<file path="config.mk">
export PLATFORM = ihp-sg13g2
export DESIGN_NAME = piccolo_in_loader
export DESIGN_NICKNAME = d
export VERILOG_FILES = /design/src/rtl/piccolo_pkg.sv /design/src/rtl/piccolo_in_loader.sv
export SDC_FILE = /design/constraint.sdc
export NUM_CORES = 1
export LEC_CHECK = 0
export ABC_CLOCK_PERIOD_IN_PS = 1400
export BUFFER_PORTS_ARGS = -buffer_cell sg13g2_buf_2
export CORE_MARGIN = 20
export CORE_UTILIZATION = 51
export DETAILED_ROUTE_END_ITERATION = 10
export PLACE_DENSITY_LB_ADDON = 0.15
export SLEW_MARGIN = 25
export SYNTH_ARGS = -nofsm -noshare
export SYNTH_HDL_FRONTEND = slang
export SYNTH_SLANG_ARGS = --single-unit
</file>
<file path="constraint.sdc">
create_clock -name clk -period 1.4 [get_ports clk]
set_clock_uncertainty 0.1 [all_clocks]
set_input_delay 0.07 -clock clk [delete_from_list [all_inputs] [get_ports clk]]
set_output_delay 0.07 -clock clk [all_outputs]
set_load 0.03 [all_outputs]
</file>
<file path="src/rtl/piccolo_pkg.sv">
// rtl/piccolo_pkg.sv - state encoding and byte-count constants for the Piccolo input loader
package piccolo_pkg;

    typedef enum logic [2:0] {
        ST_IDLE  = 3'd0,
        ST_KEY   = 3'd1,
        ST_PT    = 3'd2,
        ST_START = 3'd3,
        ST_WAIT  = 3'd4
    } state_e;

    localparam int KEY_BYTES_80  = 10;
    localparam int KEY_BYTES_128 = 16;
    localparam int PT_BYTES      = 8;

    localparam logic [4:0] KEY_LAST_80  = 5'd9;
    localparam logic [4:0] KEY_LAST_128 = 5'd15;
    localparam logic [4:0] PT_LAST      = 5'd7;

    function automatic logic [4:0] key_last(input logic version);
        return version ? KEY_LAST_128 : KEY_LAST_80;
    endfunction

endpackage

</file>
<file path="src/rtl/piccolo_in_loader.sv">
// rtl/piccolo_in_loader.sv - byte-serial key/plaintext loader for the Piccolo core
// Optional key reuse across frames is enabled by defining PICCOLO_KEY_CACHE_EN.
module piccolo_in_loader
    import piccolo_pkg::*;
(
    input  logic           clk,
    input  logic           reset,
    input  logic           in_valid,
    output logic           in_ready,
    input  logic [7:0]     in_data,
    input  logic           in_version,
    input  logic           in_key_skip,
    output logic           core_start,
    output logic [0:63]    core_pt,
    output logic [0:127]   core_key,
    output logic           core_version,
    input  logic           core_done,
    output logic           busy
);

    state_e        state_q, state_d;
    logic [4:0]    cnt_q, cnt_d;
    logic [0:63]   pt_q, pt_d;
    logic [0:127]  key_q, key_d;
    logic          ver_q, ver_d;
    logic          xfer;
    logic          skip;
    logic [6:0]    key_idx;
    logic [5:0]    pt_idx;

`ifdef PICCOLO_KEY_CACHE_EN
    logic key_valid_q, key_valid_d;
    logic key_ver_q, key_ver_d;

    assign skip = in_key_skip && key_valid_q && (in_version == key_ver_q);

    always_ff @(posedge clk) begin
        if (reset) begin
            key_valid_q <= 1'b0;
            key_ver_q   <= 1'b0;
        end else begin
            key_valid_q <= key_valid_d;
            key_ver_q   <= key_ver_d;
        end
    end
`else
    logic unused_key_skip;
    assign unused_key_skip = in_key_skip;
    assign skip = 1'b0;
`endif

    assign xfer    = in_valid && in_ready;
    assign key_idx = {cnt_q[3:0], 3'b000};
    assign pt_idx  = {cnt_q[2:0], 3'b000};

    always_ff @(posedge clk) begin
        if (reset) begin
            state_q <= ST_IDLE;
        end else begin
            state_q <= state_d;
        end
    end

    always_comb begin
        state_d = state_q;
        case (state_q)
            ST_IDLE:  if (xfer) state_d = skip ? ST_PT : ST_KEY;
            ST_KEY:   if (xfer && cnt_q == key_last(ver_q)) state_d = ST_PT;
            ST_PT:    if (xfer && cnt_q == PT_LAST) state_d = ST_START;
            ST_START: state_d = ST_WAIT;
            ST_WAIT:  if (core_done) state_d = ST_IDLE;
            default:  state_d = ST_IDLE;
        endcase
    end

    // in_ready is forced low while reset is held so no byte slips in during reset.
    always_comb begin
        in_ready   = !reset && (state_q == ST_IDLE || state_q == ST_KEY || state_q == ST_PT);
        core_start = (state_q == ST_START);
        busy       = (state_q == ST_START || state_q == ST_WAIT);
    end

    always_comb begin
        cnt_d = cnt_q;
        pt_d  = pt_q;
        key_d = key_q;
        ver_d = ver_q;
`ifdef PICCOLO_KEY_CACHE_EN
        key_valid_d = key_valid_q;
        key_ver_d   = key_ver_q;
`endif
        if (xfer) begin
            case (state_q)
                ST_IDLE: begin
                    ver_d = in_version;
                    cnt_d = 5'd1;
                    if (skip) begin
                        pt_d[0:7] = in_data;
                    end else begin
                        key_d      = '0;
                        key_d[0:7] = in_data;
                    end
                end
                ST_KEY: begin
                    key_d[key_idx +: 8] = in_data;
                    if (cnt_q == key_last(ver_q)) begin
                        cnt_d = 5'd0;
`ifdef PICCOLO_KEY_CACHE_EN
                        key_valid_d = 1'b1;
                        key_ver_d   = ver_q;
`endif
                    end else begin
                        cnt_d = cnt_q + 5'd1;
                    end
                end
                ST_PT: begin
                    pt_d[pt_idx +: 8] = in_data;
                    cnt_d = (cnt_q == PT_LAST) ? 5'd0 : cnt_q + 5'd1;
                end
                default: ;
            endcase
        end
    end

    always_ff @(posedge clk) begin
        if (reset) begin
            cnt_q <= '0;
            pt_q  <= '0;
            key_q <= '0;
            ver_q <= 1'b0;
        end else begin
            cnt_q <= cnt_d;
            pt_q  <= pt_d;
            key_q <= key_d;
            ver_q <= ver_d;
        end
    end

    assign core_pt      = pt_q;
    assign core_key     = key_q;
    assign core_version = ver_q;

endmodule

</file>
== Word level (Yosys, flattened, before mapping) ==
Index checks and enable logic that the tools add are counted.

* Register bits: 201
* Input bits: 14
* Output and inout port bits: 196

* Add/subtract/negate cells: 3
* Eq/ne operators: 10
* Shift-type cells: 4
* Muxes and demuxes: 12
* Bitwise gates (word level): 2
* Reductions and logical operators: 16

{| class="wikitable"
|+ Operators with widths
! operator !! count
|-
| case mux 128 bit (2 select lines) || 1
|-
| variable shift 129 x 9 -> 128 bit, first input constant || 1
|-
| indexed part select 129 x 9 -> 128 bit || 1
|-
| bitwise mux 128 bit || 1
|-
| variable shift 65 x 8 -> 64 bit, first input constant || 1
|-
| indexed part select 65 x 8 -> 64 bit || 1
|-
| bitwise mux 64 bit || 1
|-
| 2-to-1 mux 3 bit || 5
|-
| case mux 3 bit (5 select lines) || 1
|-
| case mux 5 bit (3 select lines) || 1
|-
| 2-to-1 mux 5 bit || 2
|-
| negation 8 -> 9 bit || 1
|-
| != test 2 bit, second input constant || 4
|-
| negation 7 -> 8 bit || 1
|-
| inverter 7 -> 8 bit || 1
|-
| AND reduction 2 bit || 4
|-
| inverter 6 -> 7 bit || 1
|-
| equality test 3 x 2 -> 1 bit, second input constant || 2
|-
| adder 5 x 1 -> 5 bit, second input constant || 1
|-
| equality test 5 x 3 -> 1 bit, second input constant || 1
|-
| equality test 5 x 4 -> 1 bit || 1
|-
| logical AND 1 bit || 4
|-
| AND reduction 4 bit || 1
|-
| equality test 3 x 1 -> 1 bit, second input constant || 1
|-
| 6 further kinds || 8
|}

== Logic depth before layout (Yosys ltp) ==
Gate-level depths: netlist of the first run.

* Word-level depth: 8
* Depth in mapped cells: 8

== Least setup slack after synthesis of the first run ==
Ideal clock, no wire load.

* Path kind: register -> register
* Start point: reg state_q[2]
* End point: reg key_q, in the netlist core_key[0]
* Arrival time: 1001 ps
* Data required time: 1176 ps
* Setup slack: 174 ps
* Cell stages (with the launch flop): 9
* Clock period less this slack: 1226 ps
* Cells stage by stage: dfrbpq_1 > buf_8 > or2_1 > buf_4 > nor3_2 > o21ai_1 > buf_4 > mux2_1 > nor2b_1

* Longest elaborated chain between the ends: 6
* Elaborated cells between the ends (all ways): 10
* Those cells by class: 2 x eq/ne; 1 x mux; 7 x reduce/logical

{| class="wikitable"
|+ Ends and longest elaborated chain
! what !! RTL line !! RTL
|-
| start: declaration || piccolo_in_loader.sv:21 || <nowiki>state_e state_q, state_d;</nowiki>
|-
| start signal: assignment || piccolo_in_loader.sv:60 || <nowiki>state_q <= state_d;</nowiki>
|-
| equality test 3 x 1 -> 1 bit / zero test 3 bit (equally long branches) || piccolo_in_loader.sv:78, piccolo_in_loader.sv:93 ||
|-
| logical OR 1 bit (2 in a row) || piccolo_in_loader.sv:78 || <nowiki>in_ready = !reset && (state_q == ST_IDLE || state_q == ST_KEY || state_q == ST_PT);</nowiki>
|-
| logical AND 1 bit || piccolo_in_loader.sv:78 ||
|-
| logical AND 1 bit || piccolo_in_loader.sv:52 || <nowiki>assign xfer = in_valid && in_ready;</nowiki>
|-
| AND reduction 2 bit (no line) || - ||
|-
| end signal: assignment || piccolo_in_loader.sv:134 || <nowiki>key_q <= key_d;</nowiki>
|-
| end: declaration || piccolo_in_loader.sv:24 || <nowiki>logic [0:127] key_q, key_d;</nowiki>
|}

Parallel ways exist; a longest one is shown, timed or not.
A chain may end at the register's enable or synchronous reset.

== Worst setup path in the final report of the first run ==
* Start point: reg state_q[0]
* End point: reg key_q, in the netlist core_key[31]

Same word-level chain as after synthesis.

==> results of run 1 <==
==> through the flow <==
step	cell area [um^2]	util	setup TNS, ns	std cells	hold slack (ns)
final	21400	0.695	0	1396	0.0141
after global routing	21400	0.695	-0.0304	1396	0.00685
after CTS	21200	0.688	0	1382	0.00128
after detailed placement	19500	0.632	-0.250	1329	0.183
after global placement	19500	0.632	0	1329	0.182
after floorplan	17500	-	0	1101	0.118
==> timing repair <==
| item | CTS | global route |
|---|---|---|
| gates cloned | 0 | 0 |
| pin swaps | 5 | 7 |
| hold endpoints to repair | 29 | 0 |
| endpoints found under the setup margin | 33 | 147 |
| setup buffers | 7 | 14 |
| hold buffers | 11 | 0 |
| resized for setup | 0 | 14 |
==> sequential cells by signal (all words and copies together) (netlist names) <==
signal        cells
core_version      1
core_key        128
core_pt          64
cnt_q             5
state_q           3
==> area by class of cell <==
class / instances / area, um^2
flip-flops and latches: 201 / 9850
fillers: 1502 / 9390
multi-input cells: 598 / 5410
repair buffers: 347 / 3170
tie cells: 201 / 1460
clock buffers: 34 / 1430
inverters: 14 / 76.2
clock inverters: 1 / 5.44
==> power by group through the flow <==
stage,Combinational [mW],Clock (mW),Sequential [mW]
floorplan,0.274,0,7.89
global placement,0.418,0,7.88
detailed placement,0.420,0,7.88
CTS,0.452,4.96,7.81
global route,0.520,5.15,7.81
finish,0.474,4.93,7.81
==> path summary, 6_finish.rpt <==
check | end | slack, ns | depth (start not counted) | from
setup / recovery | core_key[31] | 0.08 | 6 | state_q[0]
hold / removal | cnt_q[0] | 0.01 | 4 | in_valid
setup reg to reg | core_key[31] | 0.08 | 6 | state_q[0]
hold reg to reg | core_key[59] | 0.19 | 2 | core_key[59]
==> synth_stat cells <==
| library cell | number | area, um^2 |
|---|---|---|
| a21o_1 | 2 | 25.4 |
| a21oi_1 | 84 | 762 |
| a221oi_1 | 1 | 14.5 |
| a22oi_1 | 105 | 1140 |
| and2_1 | 10 | 90.7 |
| and3_1 | 2 | 25.4 |
| buf_1 | 52 | 377 |
| buf_2 | 28 | 254 |
| buf_4 | 4 | 58.1 |
| buf_8 | 3 | 70.8 |
| dfrbpq_1 | 201 | 9850 |
| inv_1 | 14 | 76.2 |
| mux2_1 | 9 | 163 |
| nand2_1 | 147 | 1070 |
| nand2_2 | 8 | 87.1 |
| nand2b_1 | 3 | 27.2 |
| nand3_1 | 6 | 54.4 |
| nand3b_1 | 2 | 25.4 |
| nand4_1 | 9 | 98.0 |
| nor2_1 | 123 | 893 |
| nor2_2 | 19 | 207 |
| nor2b_1 | 19 | 172 |
| nor2b_2 | 1 | 12.7 |
| nor3_1 | 6 | 54.4 |
| nor3_2 | 3 | 49.0 |
| nor4_1 | 11 | 120 |
| nor4_2 | 2 | 43.5 |
| o21ai_1 | 18 | 163 |
| or2_1 | 4 | 36.3 |
| or3_1 | 1 | 12.7 |
| tiehi | 1 | 7.26 |
| xnor2_1 | 2 | 29.0 |
| xor2_1 | 1 | 14.5 |
==> worst register-to-register path: cells and delay by family, from the launching register on <==
kind	cells	stage delay [ns]
buffers and inverters	1	0.17
flip-flops	1	0.23
AND/OR/NAND/NOR	4	0.58
AO/OA/AOI/OAI	1	0.11
==> routing by layer <==
metal / part of all wire / routed length (um) / vias up / track usage
Metal1: - / - / 4001 / -
Metal2: 0.52 / 20500 / 3572 / 0.261
Metal3: 0.45 / 17700 / 165 / 0.170
Metal4: 0.027 / 1060 / 6 / 0.00148
Metal5: 0.0015 / 60 / - / 0
==> kinds of logic (layout without fill, tap and decap cells) <==
family	Yosys count	after routing	synth area share
XOR/XNOR	3	3	0.00271
flip-flops	201	201	0.612
multiplexers	9	9	0.0102
AO/OA/AOI/OAI	210	210	0.131
buffers and inverters	101	396	0.0520
other	1	201	0.000451
AND/OR/NAND/NOR	376	376	0.191
==> impl_results.md, run 1 <==
- Num rows: between 40 and 50
- Gate Count Post-Synth: about 900
- Worst-margin pin slew: approximately 0.31 ns
- Max Buffers Root-to-Sink: 3
- Via count: a little under 8k
- Share of the yosys chip area belonging to registers: 0.612
- Well Taps: 0
- WP buf/inv: 1
- Share of cells above drive strength 1: 0.228
- Final HPWL DP: approximately 30 mm
- All-Layer GR Usage: 0.105
- GP Congestion: between 0.5 and 0.6
- Nets: about 1.4k
- Vias per cell: 5.55
- Most frequent cells in the layout: buf_2, tiehi, dfrbpq_1, nand2_1, nor2_1
- Pins Over Slew Limit: 0
- RSZ-0062 raised after global routing: yes
- GRT overflow: 0
- YS warnings: 1
- I/O Buffers: 208
- Seq pwr share: 0.591
- Worst Path Required: between 1 and 1.5 ns
- Sw frac: 0.153
- Setup slack at placement: -0.0284 ns
- Clock tree root buffer cell: buf_8
- Leak pwr: roughly 700 nW
- Fmax: 0.755 GHz
- First-pass GRT wire length: between 50 and 60 mm
- Routed len/inst: approximately 28 um
- Relative slew slack: 0.878
- # H-tree levels: 2
- Final setup margin: 0.0754 ns
- Area growth syn-to-layout: 33.1%
- Minimum clock period: 1.32 ns
- Initial core utilization: 0.522
- Max-fanout violation count: 0
- Diode count: 0
- Clock sink count: roughly 200
- Slowest-stage cell, CP: dfrbpq_1
- Max incr delay on CP: 0.23 ns
- Die height: 218 um
- Max Cap Viol: 0
- Crit Path Max Fanout: 8
- Initial DRC count: approximately 370
- Power Internal: ~11 mW
- DRT antenna net count: 0
- Total chip power: between 10 and 15 mW
- Hold WC Path Type: primary input to flip-flop
- Critical setup path kind: flip-flop to flip-flop
- Mean post-synth cell area: ~18 um^2
- Seq cells post-synth: between 200 and 250
- Fin crit share: 0.946
- Crit path DAT: 1.39 ns
- # DRC: 0
- Crit path capture type: flip-flop
- Core area: 0.0308 mm^2
- Synth unique cells: 33
- Initial antenna violation count: 0
- CP Cell Sequence: nor2b_1, nand3_1, buf_2, nor2_2, a22oi_1, nor2_1
- Commonest non-fill, non-tap cell in the layout: buf_2
- Vias in the first global route: between 7k and 8k
- Cell family with most CP delay: simple AND/OR/NAND/NOR gates
- Inserted Clock Buffers: 31
- Cell Pwr Density: 618 mW/mm^2
- Setup violators final: 0
- CTS tree: done
- Clk pwr share: 0.373
- Clk slew on worst S/H paths: roughly 0.03 ns
- Fin. Hold Viols: 0
- Die ar.: 0.0473 mm^2
- Largest net degree at the start of global routing: 9
- Die X: around 220 um
- WL final: ~39 mm
- VDD IR-drop max: roughly 14 mV
- Post-Syn Area: 0.0161 mm^2
- Sw power: between 2 and 2.5 mW
- Top Ports: 210
- Status: complete, no violations
- Gate power share: 0.036
- DR pass1 iterations: 5
- Critical path launch point type: flip-flop
- Clock insertion delay at the later pin of the skew report: 0.30 ns
Power figures use the tool's default switching activity.
==> run 2, diff against run 1 <==
--- a/config.mk
+++ b/config.mk
@@ -6,7 +6,7 @@
 export NUM_CORES = 1
 export LEC_CHECK = 0
 export ABC_CLOCK_PERIOD_IN_PS = 1400
-export BUFFER_PORTS_ARGS = -buffer_cell sg13g2_buf_2
+export BUFFER_PORTS_ARGS = -buffer_cell sg13g2_buf_1
 export CORE_MARGIN = 20
 export CORE_UTILIZATION = 51
 export DETAILED_ROUTE_END_ITERATION = 10
==> run 2 against run 1 <==
  * Utilization down 1.1 points
  * Cell area shrank 1.6%
  * Register-to-register slack barely moved
  * Die area unchanged
  * Count of clock-buffer cells in the layout stayed put
  * Routed wire length shrank 1.7%
  * Largest cell class unchanged
==> impl_results.md, run 2 (same netlist as run 1, synthesis figures left out) <==
- Num rows: 46 (unchanged)
- GP Congestion: 0.560 (+1.1%)
- Clk slew on worst S/H paths: 0.03 ns (about the same)
- Metal4 wire length: 790 um (-25%)
- Crit path DAT: 1.38 ns (about the same)
- Pins Over Slew Limit: 0 (unchanged)
- Final HPWL DP: 29.5 mm (-0.82%)
- Fin crit share: 0.943 (-0.00353)
- First-pass GRT wire length: 58.5 mm (+0.61%)
- I/O Buffers: 208 (unchanged)
- DR WL Metal3: 17.5 mm (-1.2%)
- Total chip power: 13.2 mW (-0.17%)
- Initial DRC count: 368 (-1.3%)
- WL final: 38.7 mm (-1.7%)
- Hold WC Path Type: primary input to flip-flop
- Most frequent cells in the layout: buf_1, tiehi, dfrbpq_1, nand2_1, nor2_1
- Relative slew slack: 0.835 (-0.0437)
- Leak pwr: 717 nW (+1.1%)
- Worst Path Required: 1.47 ns (about the same)
- Crit path capture type: flip-flop
- Placed cell areas: 0.0191 mm^2 (-1.9%)
- Via count: 7679 (-0.84%)
- DP Cell Count: 1326 (-0.23%)
- Cell Pwr Density: 627 mW/mm^2 (+1.5%)
- Max Buffers Root-to-Sink: 3 (unchanged)
- Share of cells above drive strength 1: 0.0871 (-0.141)
- Post-route design area: 0.0211 mm^2 (-1.6%)
- Routed len/inst: 27.8 um (-1.3%)
- Inserted Clock Buffers: 31 (unchanged)
- Vias per cell: 5.52 (-0.41%)
- Slowest-stage cell, CP: dfrbpq_1
- DR pass1 iterations: 5 (unchanged)
- GRT overflow: 0 (unchanged)
- WP buf/inv: 2 (+1)
- Worst hold margin: 0.0124 ns (-0.00169 ns)
- Nets: 1402 (-0.43%)
- # DRC: 0 (unchanged)
- DRT antenna net count: 0 (unchanged)
- Critical setup path kind: flip-flop to flip-flop
- WL Metal2: 20.4 mm (-0.66%)
- Diode count: 0 (unchanged)
- All-Layer GR Usage: 0.106 (+0.000771)
- Clock insertion delay at the later pin of the skew report: 0.30 ns (about the same)
- Final core utilization: 0.684 (-0.0113)
- Final Non-Filler Cells: 1390 (-0.43%)
- Die height: 218 um (unchanged)
- Cell family with most CP delay: simple AND/OR/NAND/NOR gates
- CP Cell Sequence: buf_1, nand2_1, nand2b_1, nor2_2, buf_8, nand2_1, a21oi_1
- Largest register FFs: 128 (unchanged)
- Die ar.: 0.0473 mm^2 (unchanged)
- Max Cap Viol: 0 (unchanged)
- Crit path top cell by count: nand2_1
- # H-tree levels: 2 (unchanged)
- Well Taps: 0 (unchanged)
- Minimum clock period: 1.32 ns (-0.00495 ns)
- VDD IR-drop max: 13.2 mV (-3.4%)
- Top Ports: 210 (unchanged)
- Fin. Hold Viols: 0 (unchanged)
- Max incr delay on CP: 0.25 ns (+0.02 ns)
- Commonest non-fill, non-tap cell in the layout: buf_1
- Status: complete, no violations
- Initial core utilization: 0.522 (unchanged)
- Core area: 0.0308 mm^2 (unchanged)
- Fmax: 0.758 GHz (+0.37%)
- Worst-margin pin slew: 0.415 ns (+0.110 ns)
- Critical path launch point type: flip-flop
- Initial antenna violation count: 0 (unchanged)
- CTS tree: done
- Setup violators final: 0 (unchanged)
- Largest net degree at the start of global routing: 9 (unchanged)
- Die X: 218 um (unchanged)
- Max-fanout violation count: 0 (unchanged)
- Clock tree root buffer cell: buf_8
- Area growth syn-to-layout: 30.9%
- Clock sink count: 201 (unchanged)
- Crit Path Max Fanout: 8 (unchanged)
- Vias in the first global route: 7854 (+0.61%)
[run 2: power breakdown]
part	total [mW]	switching, mW	internal [mW]
clock network	4.93	1.68	3.25
logic	0.452	0.332	0.120
registers	7.81	0.0120	7.80
[run 2: worst register-to-register path: stages (launching register included)]
cell,delay [ns]
dfrbpq_1,0.25
buf_1,0.15
nand2_1,0.13
nand2b_1,0.22
nor2_2,0.10
buf_8,0.10
nand2_1,0.05
a21oi_1,0.09
[run 2: metrics by stage]
stage / TNS, ns / setup slack (ns)
finish: 0 / 0.0803
global route: -0.0295 / -0.0199
CTS: 0 / 0.00189
detailed placement: 0 / 0.0222
global placement: 0 / 0.0232
floorplan: 0 / 0.174
[run 2: cell type report]
type / instances / area, um^2
flip-flops and latches: 201 / 9850
fillers: 1511 / 9740
multi-input cells: 598 / 5400
repair buffers: 341 / 2830
tie cells: 201 / 1460
clock buffers: 34 / 1430
inverters: 14 / 76.2
clock inverters: 1 / 5.44
[run 2: what timing repair did]
action	4_1_cts	5_1_grt
endpoints found under the hold margin	14	0
resized for setup	0	19
setup endpoints to repair	0	160
hold buffers	9	0
setup buffers	0	20
[run 2: path summary, 6_finish.rpt]
check | end | slack [ns] | startpoint | depth (start not counted)
worst max-delay path | core_pt[52] | 0.08 | cnt_q[1] | 7
worst min-delay path | core_pt[56] | 0.01 | in_data[7] | 3
worst max register to register | core_pt[52] | 0.08 | cnt_q[1] | 7
worst min register to register | core_key[60] | 0.19 | core_key[60] | 2
[run 2: routing by layer]
| metal | vias up | share of wire | track usage |
|---|---|---|---|
| Metal5 | - | 0 | 0 |
| Metal2 | 3553 | 0.53 | 0.262 |
| Metal4 | 0 | 0.020 | 0.00278 |
| Metal1 | 3998 | - | - |
| Metal3 | 128 | 0.45 | 0.170 |
